### src/rtl/ft8_tx_sequencer.sv
// ---------------------------------------------------------------------------
// ft8_tx_sequencer
//
// Transmit-side controller around the FT8 modulator datapath. It collects a
// host text message, streams it to the modulator as a fixed-length burst
// (padding with spaces), captures the resulting tone indices, then replays
// them to the tone generator after a qualifying slot boundary, holding each
// tone for one symbol period.
//
// Ports:
//   clk, rst_n            clock (rising edge), asynchronous active-low reset
//   msg_char[7:0]         host ASCII character
//   msg_char_valid        host character strobe
//   msg_end               marks msg_char as the last character
//   msg_char_ready        high when a host character can be accepted
//   slot_tick             one-cycle pulse at each slot boundary
//   tx_enable             permits transmission at slot_tick
//   abort                 synchronous abort, highest priority
//   mod_ascii[7:0]        character to the modulator
//   mod_data_valid        character strobe to the modulator
//   mod_symbol[2:0]       modulator tone index
//   mod_symbol_valid      modulator tone strobe
//   mod_message_complete  modulator end-of-message pulse
//   tone[2:0]             current transmit tone (holds when tone_valid=0)
//   tone_valid            high for the whole transmit window
//   tone_strobe           pulse on the first cycle of each symbol
//   busy                  high in any state other than IDLE
//   error                 sticky fault flag, cleared by the next accepted char
//   state_dbg[2:0]        current FSM state encoding
//
// Handshake: a host character is consumed on any rising clock edge where
// msg_char_valid && msg_char_ready; msg_end is meaningful only on that edge.
// The modulator side has no backpressure: mod_data_valid and
// mod_symbol_valid are single-cycle strobes consumed unconditionally.
// ---------------------------------------------------------------------------
module ft8_tx_sequencer #(
   parameter int MSG_MAX        = 13,
   parameter int NUM_SYMBOLS    = 79,
   parameter int SYM_PERIOD_CYC = 1920,
   parameter int TIMEOUT_CYC    = 4096
) (
   input  logic       clk,
   input  logic       rst_n,
   input  logic [7:0] msg_char,
   input  logic       msg_char_valid,
   input  logic       msg_end,
   output logic       msg_char_ready,
   input  logic       slot_tick,
   input  logic       tx_enable,
   input  logic       abort,
   output logic [7:0] mod_ascii,
   output logic       mod_data_valid,
   input  logic [2:0] mod_symbol,
   input  logic       mod_symbol_valid,
   input  logic       mod_message_complete,
   output logic [2:0] tone,
   output logic       tone_valid,
   output logic       tone_strobe,
   output logic       busy,
   output logic       error,
   output logic [2:0] state_dbg
);

   localparam int CHAR_W = $clog2(MSG_MAX);
   localparam int SYM_W  = $clog2(NUM_SYMBOLS);
   localparam int PER_W  = $clog2(SYM_PERIOD_CYC);
   localparam int TMO_W  = $clog2(TIMEOUT_CYC);

   localparam logic [CHAR_W-1:0] CHAR_LAST = CHAR_W'(MSG_MAX - 1);
   localparam logic [SYM_W-1:0]  SYM_LAST  = SYM_W'(NUM_SYMBOLS - 1);
   localparam logic [PER_W-1:0]  PER_LAST  = PER_W'(SYM_PERIOD_CYC - 1);
   localparam logic [TMO_W-1:0]  TMO_LAST  = TMO_W'(TIMEOUT_CYC - 1);

   typedef enum logic [2:0] {
      S_IDLE    = 3'd0,
      S_LOAD    = 3'd1,
      S_FEED    = 3'd2,
      S_COLLECT = 3'd3,
      S_ARMED   = 3'd4,
      S_TX      = 3'd5
   } state_t;

   state_t state;
   state_t next_state;

   logic [7:0]        char_buf [MSG_MAX];
   logic [2:0]        sym_buf  [NUM_SYMBOLS];
   logic [CHAR_W-1:0] char_cnt;
   logic [CHAR_W-1:0] feed_idx;
   logic [SYM_W-1:0]  sym_cnt;
   logic [SYM_W-1:0]  tx_idx;
   logic [PER_W-1:0]  per_cnt;
   logic [TMO_W-1:0]  tmo_cnt;

   logic accept_char;
   logic collect_fault;
   logic tx_start;

   // ---------------------------------------------------------------------
   // Next-state logic
   // ---------------------------------------------------------------------
   always_comb begin
      next_state    = state;
      accept_char   = 1'b0;
      collect_fault = 1'b0;
      tx_start      = 1'b0;
      case (state)
         S_IDLE: begin
            if (msg_char_valid) begin
               accept_char = 1'b1;
               next_state  = msg_end ? S_FEED : S_LOAD;
            end
         end
         S_LOAD: begin
            if (msg_char_valid) begin
               accept_char = 1'b1;
               // This write fills the last slot when char_cnt is MSG_MAX-1.
               if (msg_end || char_cnt == CHAR_LAST) next_state = S_FEED;
            end
         end
         S_FEED: begin
            if (feed_idx == CHAR_LAST) next_state = S_COLLECT;
         end
         S_COLLECT: begin
            // Completion is only legitimate together with the final symbol;
            // a completion on its own means the modulator came up short.
            if (mod_symbol_valid && sym_cnt == SYM_LAST) begin
               next_state = S_ARMED;
            end else if (mod_message_complete) begin
               collect_fault = 1'b1;
               next_state    = S_IDLE;
            end else if (!mod_symbol_valid && tmo_cnt == TMO_LAST) begin
               collect_fault = 1'b1;
               next_state    = S_IDLE;
            end
         end
         S_ARMED: begin
            if (slot_tick && tx_enable) begin
               tx_start   = 1'b1;
               next_state = S_TX;
            end
         end
         S_TX: begin
            if (per_cnt == PER_LAST && tx_idx == SYM_LAST) next_state = S_IDLE;
         end
         default: next_state = S_IDLE;
      endcase
      if (abort) begin
         next_state    = S_IDLE;
         accept_char   = 1'b0;
         collect_fault = 1'b0;
         tx_start      = 1'b0;
      end
   end

   always_ff @(posedge clk or negedge rst_n) begin
      if (!rst_n) state <= S_IDLE;
      else        state <= next_state;
   end

   // ---------------------------------------------------------------------
   // Buffers and counters
   // ---------------------------------------------------------------------
   always_ff @(posedge clk or negedge rst_n) begin
      if (!rst_n) begin
         for (int i = 0; i < MSG_MAX; i++)     char_buf[i] <= '0;
         for (int i = 0; i < NUM_SYMBOLS; i++) sym_buf[i]  <= '0;
         char_cnt <= '0;
         feed_idx <= '0;
         sym_cnt  <= '0;
         tx_idx   <= '0;
         per_cnt  <= '0;
         tmo_cnt  <= '0;
         tone     <= '0;
      end else if (abort) begin
         char_cnt <= '0;
         feed_idx <= '0;
         sym_cnt  <= '0;
         tx_idx   <= '0;
         per_cnt  <= '0;
         tmo_cnt  <= '0;
      end else begin
         case (state)
            S_IDLE: begin
               if (accept_char) begin
                  char_buf[0] <= msg_char;
                  char_cnt    <= CHAR_W'(1);
               end
            end
            S_LOAD: begin
               if (accept_char) begin
                  char_buf[char_cnt] <= msg_char;
                  char_cnt           <= char_cnt + 1'b1;
               end
            end
            S_FEED: begin
               if (feed_idx == CHAR_LAST) begin
                  feed_idx <= '0;
                  sym_cnt  <= '0;
                  tmo_cnt  <= '0;
               end else begin
                  feed_idx <= feed_idx + 1'b1;
               end
            end
            S_COLLECT: begin
               if (mod_symbol_valid) begin
                  sym_buf[sym_cnt] <= mod_symbol;
                  tmo_cnt          <= '0;
                  // Compare against the last index rather than NUM_SYMBOLS
                  // so the counter never needs to represent NUM_SYMBOLS.
                  sym_cnt <= (sym_cnt == SYM_LAST) ? '0 : sym_cnt + 1'b1;
               end else begin
                  tmo_cnt <= tmo_cnt + 1'b1;
               end
               if (collect_fault) begin
                  sym_cnt <= '0;
                  tmo_cnt <= '0;
               end
            end
            S_ARMED: begin
               if (tx_start) begin
                  tone    <= sym_buf[0];
                  tx_idx  <= '0;
                  per_cnt <= '0;
               end
            end
            S_TX: begin
               if (per_cnt == PER_LAST) begin
                  per_cnt <= '0;
                  if (tx_idx == SYM_LAST) begin
                     tx_idx <= '0;
                  end else begin
                     tx_idx <= tx_idx + 1'b1;
                     tone   <= sym_buf[tx_idx + 1'b1];
                  end
               end else begin
                  per_cnt <= per_cnt + 1'b1;
               end
            end
            default: ;
         endcase
      end
   end

   always_ff @(posedge clk or negedge rst_n) begin
      if (!rst_n)             error <= 1'b0;
      else if (accept_char)   error <= 1'b0;
      else if (collect_fault) error <= 1'b1;
   end

   // ---------------------------------------------------------------------
   // Outputs
   // ---------------------------------------------------------------------
   // Gated by rst_n so every output reads 0 while reset is held.
   assign msg_char_ready = rst_n && (state == S_IDLE || state == S_LOAD);
   assign mod_data_valid = (state == S_FEED);
   assign mod_ascii      = (state != S_FEED)     ? 8'h00 :
                           (feed_idx < char_cnt) ? char_buf[feed_idx] : 8'h20;
   assign tone_valid     = (state == S_TX);
   assign tone_strobe    = (state == S_TX) && (per_cnt == '0);
   assign busy           = (state != S_IDLE);
   assign state_dbg      = state;

endmodule
### config.mk
export PLATFORM = ihp-sg13g2
export DESIGN_NAME = ft8_tx_sequencer
export DESIGN_NICKNAME = d
export VERILOG_FILES = /design/src/rtl/ft8_tx_sequencer.sv
export SDC_FILE = /design/constraint.sdc
export NUM_CORES = 1
export LEC_CHECK = 0
export ABC_AREA = 1
export BUFFER_PORTS_ARGS = -buffer_cell sg13g2_buf_1
export CELL_PAD_IN_SITES_DETAIL_PLACEMENT = 1
export CELL_PAD_IN_SITES_GLOBAL_PLACEMENT = 2
export CORE_ASPECT_RATIO = 0.6
export CORE_MARGIN = 22
export CORE_UTILIZATION = 43
export CTS_BUF_LIST = sg13g2_buf_4 sg13g2_buf_8
export DETAILED_ROUTE_END_ITERATION = 10
export GPL_TIMING_DRIVEN = 0
export PLACE_DENSITY = 0.94
export SYNTH_ARGS = -nofsm -noshare
export SYNTH_HDL_FRONTEND = slang
export SYNTH_SLANG_ARGS = --single-unit
### constraint.sdc
create_clock -name clk -period 1.93 [get_ports clk]
set_input_delay 0.386 -clock clk [delete_from_list [all_inputs] [get_ports clk]]
set_output_delay 0.386 -clock clk [all_outputs]
set_load 0.05 [all_outputs]
### Word-level counts from Yosys, hierarchy flattened

Cells that the tools add are included.

| word-level totals | value |
|---|---|
| register bits | 393 |

| cells by class | value |
|---|---|
| add/subtract/negate cells | 6 |
| order comparisons | 7 |
| eq/ne operators | 29 |
| mux-type cells | 73 |
| bitwise logic cells | 5 |
| reduce and logical (&&, ||, !) cells | 32 |

Operators with widths:

| kind | number |
|---|---|
| $bwmux 237 | 1 |
| $bwmux 104 | 1 |
| $mux 104 | 1 |
| $mux 7 | 9 |
| $mux 12 | 4 |
| $mux 3 | 16 |
| $mux 8 | 6 |
| $mux 11 | 3 |
| $bmux 8 s4 | 1 |
| $demux 8 s4 | 1 |
| $pmux 7 s2 | 2 |
| $mux 4 | 6 |
| $pmux 12 s2 | 1 |
| $pmux 11 s2 | 1 |
| $bmux 3 s7 | 1 |
| $demux 3 s7 | 1 |
| $ne 3x3->1 const B | 7 |
| $pmux 3 s6 | 1 |
| $ge 8x8->1 const B | 2 |
| $not 7->8 | 2 |
| $pmux 8 s2 | 1 |
| $reduce_and 3->1 | 5 |
| $add 7x1->7 const B | 2 |
| $eq 7x7->1 const B | 2 |
| 36 further kinds | 75 |

### Logic depth before layout (Yosys ltp)

Gate-level depths: netlist of the first run.

| logic depth | value |
|---|---|
| depth in word-level cells | 10 |
| mapped depth | 18 |
| depth with buffers taken out | 16 |

### Worst setup path after synthesis of the first run

No wires, ideal clock.

| timing | value |
|---|---|
| path kind | register to output |
| start | register state[2] (netlist: state_dbg[2]) |
| end | output port tone_strobe |
| arrival | 1718 ps |
| path slack | -174 ps |
| stages on the path, launching flop included | 6 |
| path buffers | 1 |
| cell sequence | dfrbpq_1 > buf_4 > inv_1 > nor3_2 > nand4_1 > nor4_1 |

| on the way | value |
|---|---|
| longest elaborated chain between the ends | 2 |

Ends and longest elaborated chain:

| what | RTL line | RTL |
|---|---|---|
| start, declared | 83 | `state_t state;` |
| start signal, assigned | 158 | `else state <= next_state;` |
| $eq 3x3->1 | - |  |
| via tone_valid | 57 | `output logic tone_valid,` |
| $logic_and 1x1->1 | 260 | `assign tone_strobe = (state == S_TX) && (per_cnt == '0);` |
| end, declared | 58 | `output logic tone_strobe,` |

The timed path passes the listed nets, and every way through them passes these cells.

### Worst setup path in the final report of the first run

| timing | value |
|---|---|
| start | register feed_idx[0] |
| end | output port mod_ascii[0] |

| on the way | value |
|---|---|
| longest elaborated chain between the ends | 6 |

Ends and longest elaborated chain:

| what | RTL line | RTL |
|---|---|---|
| start, declared | 89 | `logic [CHAR_W-1:0] feed_idx;` |
| start signal, assigned | 202 | `feed_idx <= feed_idx + 1'b1;` |
| $not 4->5 (implied by the code) | 258 | `(feed_idx < char_cnt) ? char_buf[feed_idx] : 8'h20;` |
| $bmux 8 s4 | 258 |  |
| $mux 8 (implied by the code) (2 in a row) | 258 |  |
| $mux 8 * | 258 |  |
| $mux 8 * | 257 | `assign mod_ascii = (state != S_FEED) ? 8'h00 :` |
| end, declared | 51 | `output logic [7:0] mod_ascii,` |

Every way passes the cells marked *; elsewhere a longest branch is shown, timed or not. The select of a mux whose other input is x is not followed.

==> results.toml, run 1 <==
[status]
status = "complete, but fails checks"
violations = "setup timing"

[routing]
metal2Wirelength_um = 45600
drt-initial-drc-count = 983
num_vias = 17900
wl_per_cell_um = 38.5
postRouteAntennaNets = 0
vias_per_cell = 6.83
drc = 0
metal3_wirelength_um = 51400
wirelength_um = 101000
dr.pass1.iters = 5
wl_metal4_um = 3440

[timing]
skew_ns = 0.0111
hold_viol_final = 0
period_share_pct = 102
slew_viol_final = 0
rsz0062_at_grt = "yes"
worst_pin_slew_ns = 0.575
clock.fmax_ghz = 0.509
drv_fanout = 0
slew_headroom_pct = 77.1
tns_ns = -0.125
finalSetupViolations = 5
setup_ws_ns = -0.0333
min_period_ns = 1.96
holdWs_ns = 0.286

[pwr]
p_leak_uw = 2.61
pwr_density_cell_mw_per_mm2 = 473
totalPowerFinal_uw = 19500
ir_drop_mv = 11.7

[clock_tree]
clkSlewWorstSetupHoldPaths_ns = 0.03
insertion_delay_ns = 0.33
ctsHoldBuffers = 0
cts.sink_count = 393
cts_tree = "built"
clockRootBuffer = "buf_8"
cts-buffers-inserted = 59
cts_max_path_buffers = 3
htree_levels = 3

[grt]
antenna_found_initial = 0
grt_pass1_wl_um = 147000
grt_max_degree = 9
grt_use_total_pct = 11.4
grt_remaining_overflow = 0
grt_pass1_vias = 18600

[synthesis]
synth.area.top_cells = "dfrbpq_1 (54%), nand2_1 (12%), o21ai_1 (11%)"
ys_seq_elements = 393
synth_cell_types = 36
synth_area_mm2 = 0.0359
synth_seq_area_share_pct = 53.7
yosysWarnings = 1
synth_top_area_share_pct = 53.7
synth_nets = 2308
netlist_instances = 2288
netlist_top_cells_count = "nand2_1 (585), o21ai_1 (420), dfrbpq_1 (393), nor2_1 (106), inv_1 (99)"
syn_avg_cell_area_um2 = 15.7
synth_top_cell_by_area = "dfrbpq_1"
synthFlopType = "dfrbpq_1"
synth.most_common_cell = "nand2_1"

[critical_path]
cp_max_fo = 5
worstReg2RegEnd = "tone[1]"
startpoint_type = "flip-flop"
required_ns = 1.54
end_kind = "output port"
criticalPathCategory = "flip-flop to output port"
r2r_slack_ns = 0.03
critical_path.startpoint = "feed_idx[0]"
reg2regPathDepth = 18
cp.arrival_ns = 1.58
r2r-start = "tx_idx[1]"

[place]
hpwlAfterDp_um = 76500
gp_congestion = 0.461
io_buffers = 35

[cells_and_area]
layout-drive-gt1-share_pct = 16.8
nets = 2632
finalCoreUtilization_pct = 49.7
antennaDiodeCount = 0
synthToLayoutAreaGrowth_pct = 15.1

[worst_hold_path]
hp-start = "tmo_cnt[11]"
holdPathStages = 2
hp-class = "flip-flop to flip-flop"
hold_end = "tmo_cnt[11]"

[flow_run]
maxCapViolCount = 0

[floorplanning]
dieArea_mm2 = 0.112
tap_cells = 0
start_util_pct = 43.2
io_pins = 40
fp.dieW_um = 417
rows = 59
die_y_um = 268
coreArea_mm2 = 0.0831
-- logic make-up after synthesis --
kind of cell    count (synthesis)  share of synthesized area (%)
buf+inv                       283                           7.13
mux                            18                          0.910
xor+xnor                        4                          0.162
flops                         393                           53.7
simple gates                 1048                           24.0
compound gates                542                           14.1
-- power breakdown --
group | switching [uW] | internal [uW]
clock network | 2190 | 2490
logic | 1890 | 1330
registers | 136 | 11500
-- how the worst max path moves through the flow --
stage / endpoint / slack, ns
6_report: mod_ascii[0] / -0.03
5_1_grt: mod_ascii[6] / -0.14
4_1_cts: mod_ascii[5] / -0.03
3_5_place_dp: tone[2] / -1.0
3_3_place_gp: char_buf[14] / -8.21
2_1_floorplan: tone_strobe / 0.08
-- repair_timing --
item / CTS / global route
hold endpoints to repair: 0 / 0
endpoints found under the setup margin: 45 / 67
pin swaps: 30 / 45
cloned: 0 / 0
setup buffers: 28 / 33
gates resized for setup: 225 / 77
-- layout by cell type, fill, tap and decap left out, types with 45 or more instances in the layout --
| cell | count |
|---|---|
| nand3_1 | 85 |
| a22oi_1 | 51 |
| buf_8 | 135 |
| buf_1 | 253 |
| nand2_2 | 100 |
| inv_1 | 95 |
| buf_2 | 45 |
| nand2_1 | 571 |
| nor2_1 | 98 |
| o21ai_1 | 420 |
| nor2b_1 | 58 |
| dfrbpq_1 | 388 |
-- sequential cells by signal (all words and copies together) (netlist names), 4 cells and up --
signal	cells
sym_buf	237
char_buf	104
tmo_cnt	12
per_cnt	11
sym_cnt	7
tx_idx	7
char_cnt	4
feed_idx	4
-- layer usage --
metal / GRT usage (%) / up-vias / share of wire (%)
Metal4: 0.161 / 20 / 3.4
Metal1: - / 8532 / -
Metal3: 21.7 / 502 / 51
Metal2: 23.8 / 8825 / 45
Metal5: 0.0457 / - / 0.38
-- metrics by stage --
step / instance area, um^2 / std cells / setup WS, ns
finish: 41300 / 2618 / -0.0333
global route: 41300 / 2618 / -0.135
CTS: 40600 / 2589 / -0.0285
detailed placement: 37400 / 2499 / -0.998
floorplan: 35900 / 2288 / 0.0819
global placement: 36100 / 2323 / -8.21
-- critical path, stage by stage, from the launching register on --
cell and delay (ns):
dfrbpq_2 0.19, buf_8 0.08, inv_8 0.03, buf_16 0.07
buf_16 0.07, buf_16 0.07, buf_16 0.07, buf_16 0.07
nand2b_1 0.05, nand3_1 0.09, nand3_1 0.07, nand3_1 0.15
a21oi_2 0.12, buf_8 0.11
-- cell type report --
class                      count  area [um^2]
clock inverter                 2         23.6
multi-input combinational   1612        14300
sequential                   393        19300
fill                        5531        41800
timing repair buffer         270         3230
clock buffer                  65         1530
inverter                     118          758
buffer                       158         2210
No activity file was read; power rests on OpenSTA's default activity.
==> run 2: changes to the inputs <==
==> constraint.sdc (replaced) <==
create_clock -name clk -period 1.9 [get_ports clk]
set_input_delay 0.38 -clock clk [delete_from_list [all_inputs] [get_ports clk]]
set_output_delay 0.38 -clock clk [all_outputs]
set_load 0.05 [all_outputs]
==> run 2 against run 1 <==
Net effect:
- clock power increased by 2%
- sequential cell count unchanged
- critical endpoint is now tone[0]
- sequential share of layout area decreased by 0.45 points
- first-iteration DRC count increased by 9.3%
- core utilization increased by 0.49 points
- final cell count increased by 0.69%
- non-clock buffer count increased by 18
- the run still ends with setup timing unresolved
==> results.toml, run 2 (synthesized netlist as in run 1, its figures left out) <==
[status]
status = "complete, but fails checks"
violations = "setup timing"

[pwr]
switching_share_pct = 21.6
internal_power_uw = 15600
power_frac_comb_pct = 16.6
ir_drop_mv = 14.0
pwr-share-clk_pct = 23.9
pwr_density_cell_mw_per_mm2 = 477
p_leak_uw = 2.59
p_sw_uw = 4300
p_seq_share_pct = 59.4

[critical_path]
required_ns = 2.11
worstReg2RegEnd = "tone[0]"
startpoint_type = "flip-flop"
end_kind = "flip-flop"
cp_num_buf_inv = 6
max_stage_delay_ns = 0.23
r2r_slack_ns = -0.01
reg2regPathDepth = 18
criticalPathCategory = "flip-flop to flip-flop"
cp.arrival_ns = 2.12
r2r-start = "tx_idx[0]"
critPathMostFrequentCell = "nand2_2"
cp_cell_sequence = "buf_8 > nand2_2 > buf_4 > nor2_2 > buf_8 > nor2_1 > nor2_1 > buf_4 > buf_4 > buf_8 > nand3_1 > nand3_1 > nand3_1 > nand2_1 > nand2_2 > nand2_2 > nand2_2 > nand2_1"
path_depth = 18
slowest_stage = "dfrbpq_2"
cp_max_fo = 8
critical_path.top_delay_family = "simple AND/OR/NAND/NOR gates"

[floorplanning]
tap_cells = 0
die_y_um = 268
dieArea_mm2 = 0.112
fp.dieW_um = 417
coreArea_mm2 = 0.0831
io_pins = 40
rows = 59
start_util_pct = 43.2

[cells_and_area]
layout_commonest_cell = "nand2_1"
nets = 2650
top_regs = "sym_buf x237, char_buf x104, tmo_cnt x12"
largest_register = "sym_buf"
final_cell_count_no_fill = 2636
postLayoutCellArea_mm2 = 0.0417
antennaDiodeCount = 0
largest_reg_flops = 237
layout-drive-gt1-share_pct = 17.0
layout_common_cells = "nand2_1 (570), o21ai_1 (420), dfrbpq_1 (388)"
synthToLayoutAreaGrowth_pct = 16.3

[timing]
skew_ns = 0.00743
finalSetupViolations = 3
slew_headroom_pct = 78.7
hold_viol_final = 0
worst_pin_slew_ns = 0.534
setup_ws_ns = -0.0141
rsz0062_at_grt = "yes"
slew_viol_final = 0
clock.fmax_ghz = 0.522
drv_fanout = 0
period_share_pct = 101
min_period_ns = 1.91

[routing]
drc = 0
wirelength_um = 101000
vias_per_cell = 6.79
wl_per_cell_um = 38.5
drt-initial-drc-count = 1074
postRouteAntennaNets = 0
dr.pass1.iters = 5
num_vias = 17900

[place]
io_buffers = 35
hpwlAfterDp_um = 76500
place_area_mm2 = 0.0374
gp_congestion = 0.461
place_inst = 2499

[worst_hold_path]
hold_end = "tmo_cnt[11]"
hp-start = "tmo_cnt[11]"
holdPathStages = 2
hp-class = "flip-flop to flip-flop"

[clock_tree]
ctsHoldBuffers = 0
htree_levels = 3
cts_tree = "built"
cts_max_path_buffers = 3
clockRootBuffer = "buf_8"
cts.sink_count = 393
insertion_delay_ns = 0.33
clkSlewWorstSetupHoldPaths_ns = 0.04
cts-buffers-inserted = 59

[grt]
grt_pass1_wl_um = 148000
grt_remaining_overflow = 0
grt_max_degree = 9
grt_pass1_vias = 18600
antenna_found_initial = 0
grt_use_total_pct = 11.5

[flow_run]
maxCapViolCount = 0
[run 2: what timing repair did]
item	in CTS	in global routing
endpoints found under the setup margin	47	74
endpoints found under the hold margin	0	0
gates resized for setup	250	79
setup buffers	39	46
pin swaps	42	62
[run 2: final cells by class]
cell class / count / area [um^2]
inverter: 118 / 749
sequential: 393 / 19300
fill: 5529 / 41400
clock buffer: 65 / 1530
timing repair buffer: 293 / 3560
multi-input combinational: 1612 / 14300
buffer: 153 / 2290
clock inverter: 2 / 23.6
[run 2: stage by stage]
stage | hold slack [ns] | TNS [ns] | util (%) | setup slack, ns | power (uW)
6_report | 0.289 | -0.0212 | 50.2 | -0.0141 | 19900
5_1_grt | 0.255 | -0.771 | 50.2 | -0.110 | 20300
4_1_cts | 0.244 | -0.0787 | 49.2 | -0.0555 | 19600
3_5_place_dp | 0.279 | -23.19 | 45.0 | -1.03 | 14300
3_3_place_gp | 0.276 | -3129.28 | 43.5 | -8.23 | 14400
2_1_floorplan | 0.265 | 0 | - | 0.0579 | 13300
[run 2: power groups by stage]
| stage | clock network [uW] | registers (uW) | logic [uW] |
|---|---|---|---|
| finish | 4760 | 11800 | 3310 |
| global route | 5000 | 11800 | 3500 |
| CTS | 4710 | 11800 | 3120 |
| detailed placement | 0 | 11900 | 2400 |
| global placement | 0 | 12200 | 2170 |
| floorplan | 0 | 11900 | 1410 |
[run 2: worst min-delay path, stage by stage (launching register included)]
cell,delay (ns)
dfrbpq_1,0.18
inv_1,0.03
a21oi_1,0.05
[run 2: how the worst max path moves through the flow]
stage                      start      endpoint  slack, ns
detailed placement     tx_idx[0]       tone[2]      -1.03
floorplan           state_dbg[2]   tone_strobe       0.06
global route         feed_idx[0]  mod_ascii[5]      -0.11
CTS                  feed_idx[0]  mod_ascii[5]      -0.06
finish                 tx_idx[0]       tone[0]      -0.01
global placement           rst_n  char_buf[14]      -8.23
[run 2: layer usage]
metal,global-route usage [%],up-vias,routed length [um]
Metal1,-,8549,-
Metal3,21.8,484,51600
Metal5,0.0732,-,322
Metal2,24.1,8842,46200
Metal4,0.120,22,3210
==> run 3: changes to the inputs <==
==> constraint.sdc (replaced) <==
create_clock -name clk -period 1.8 [get_ports clk]
set_input_delay 0.36 -clock clk [delete_from_list [all_inputs] [get_ports clk]]
set_output_delay 0.36 -clock clk [all_outputs]
set_load 0.05 [all_outputs]
==> run 3 against run 2 <==
Net effect:
- the run still ends with setup timing unresolved
- first-iteration DRC count fell by 2.0%
- final area is 1.6% higher
- die area is the same
- clock power rose by 5.9%
- critical path depth shrank 10
- power is 6.1% higher
- worst hold slack worse by 0.025 ns
- critical endpoint is now mod_ascii[1]
- combinational power rose by 8.8%
==> results.toml, run 3 (synthesized netlist as in run 1, its figures left out) <==
[critical_path]
cp_max_fo = 8
end_kind = "output port"
startpoint_type = "flip-flop"
max_stage_delay_ns = 0.24
slowest_stage = "dfrbpq_2"
cp.arrival_ns = 1.53
required_ns = 1.44
criticalPathCategory = "flip-flop to output port"
critPathMostFrequentCell = "a21oi_2"
cp_cell_sequence = "buf_2 > buf_4 > nand2b_1 > nand3_1 > a21oi_2 > o21ai_1 > a21oi_2 > buf_8"

[worst_hold_path]
hp-class = "input pin to flip-flop"

[timing]
min_period_ns = 1.89
clock.fmax_ghz = 0.530
setup_ws_ns = -0.0882
skew_ns = 0.0175
holdWs_ns = 0.263
period_share_pct = 105
slew_headroom_pct = 77.7
drv_fanout = 0
finalSetupViolations = 8
hold_viol_final = 0
slew_viol_final = 0
worst_pin_slew_ns = 0.559
rsz0062_at_grt = "yes"

[floorplanning]
rows = 59
coreArea_mm2 = 0.0831
tap_cells = 0
die_y_um = 268
fp.dieW_um = 417
start_util_pct = 43.2
io_pins = 40
dieArea_mm2 = 0.112

[grt]
grt_max_degree = 9
grt_use_total_pct = 11.5
grt_remaining_overflow = 0
antenna_found_initial = 0
grt_pass1_vias = 18300
grt_pass1_wl_um = 147000

[clock_tree]
clockRootBuffer = "buf_8"
htree_levels = 3
cts_tree = "built"
cts_max_path_buffers = 3
cts-buffers-inserted = 59
ctsHoldBuffers = 0
cts.sink_count = 393
insertion_delay_ns = 0.33
clkSlewWorstSetupHoldPaths_ns = 0.04

[place]
io_buffers = 35
gp_congestion = 0.466
hpwlAfterDp_um = 76100

[cells_and_area]
largest_reg_flops = 237
synthToLayoutAreaGrowth_pct = 18.1
nets = 2666
layout_commonest_cell = "nand2_1"
top_regs = "sym_buf x237, char_buf x104, tmo_cnt x12"
layout_common_cells = "nand2_1 (558), o21ai_1 (420), dfrbpq_1 (385)"
antennaDiodeCount = 0
layout-drive-gt1-share_pct = 19.1
finalCoreUtilization_pct = 51.0
largest_register = "sym_buf"

[routing]
drt-initial-drc-count = 1052
dr.pass1.iters = 5
vias_per_cell = 6.70
postRouteAntennaNets = 0
wirelength_um = 102000
wl_per_cell_um = 38.5
drc = 0
num_vias = 17800

[pwr]
p_leak_uw = 2.56
totalPowerFinal_uw = 21100
pwr_density_cell_mw_per_mm2 = 498
ir_drop_mv = 13.1

[status]
violations = "setup timing"
status = "complete, but fails checks"

[flow_run]
maxCapViolCount = 0
-- run 3: worst max-delay path: cells and delay by family (launching register included) --
family                 cells  cell delay (ns)
AOI/OAI and AO/OA          3             0.39
buffers and inverters      3             0.41
DFF                        1             0.24
and+or+nand+nor            2             0.15
-- run 3: final cells by class --
type,instances,area (um^2)
clock inverter,2,23.6
buffer,150,2290
fill,5528,40700
sequential,393,19300
inverter,118,769
multi-input combinational,1612,14400
timing repair buffer,312,4080
clock buffer,65,1530
-- run 3: metrics by stage --
step / cell area [um^2] / TNS (ns) / setup WS (ns) / cells
detailed placement: 37400 / -32.28 / -1.11 / 2498
CTS: 41100 / -0.547 / -0.0887 / 2598
finish: 42400 / -0.391 / -0.0882 / 2652
global placement: 36100 / -3164.59 / -8.38 / 2323
floorplan: 35900 / 0 / 0.0175 / 2288
global route: 42400 / -1.61 / -0.181 / 2652
-- run 3: where the power goes --
| group | internal [uW] | switching [uW] |
|---|---|---|
| clock network | 2670 | 2370 |
| registers | 12300 | 156 |
| logic | 1530 | 2070 |
-- run 3: per-layer routing --
layer	global-route usage [%]	wire [um]	part of all wire, %
Metal3	21.8	51800	51
Metal4	0.143	3440	3.4
Metal2	23.9	46700	46
Metal5	0	285	0.28
-- run 3: repair_timing --
action	4_1_cts	5_1_grt
pin swaps	52	86
cloned	0	0
setup buffers	41	63
setup endpoints to repair	48	123
hold endpoints to repair	0	0
resized for setup	289	128
-- run 3: path summary, 6_finish.rpt --
path / start / to / slack [ns] / cells after the start
setup / recovery: feed_idx[2] / mod_ascii[1] / -0.09 / 8
hold / removal: msg_char[6] / char_buf[22] / 0.26 / 3
setup reg to reg: tx_idx[0] / tone[1] / -0.02 / 18
hold reg to reg: sym_buf[29] / sym_buf[29] / 0.29 / 2
max in group asynchronous: rst_n / sym_buf[58] / 0.27 / 5
min in group asynchronous: rst_n / state_dbg[2] / 0.52 / 2
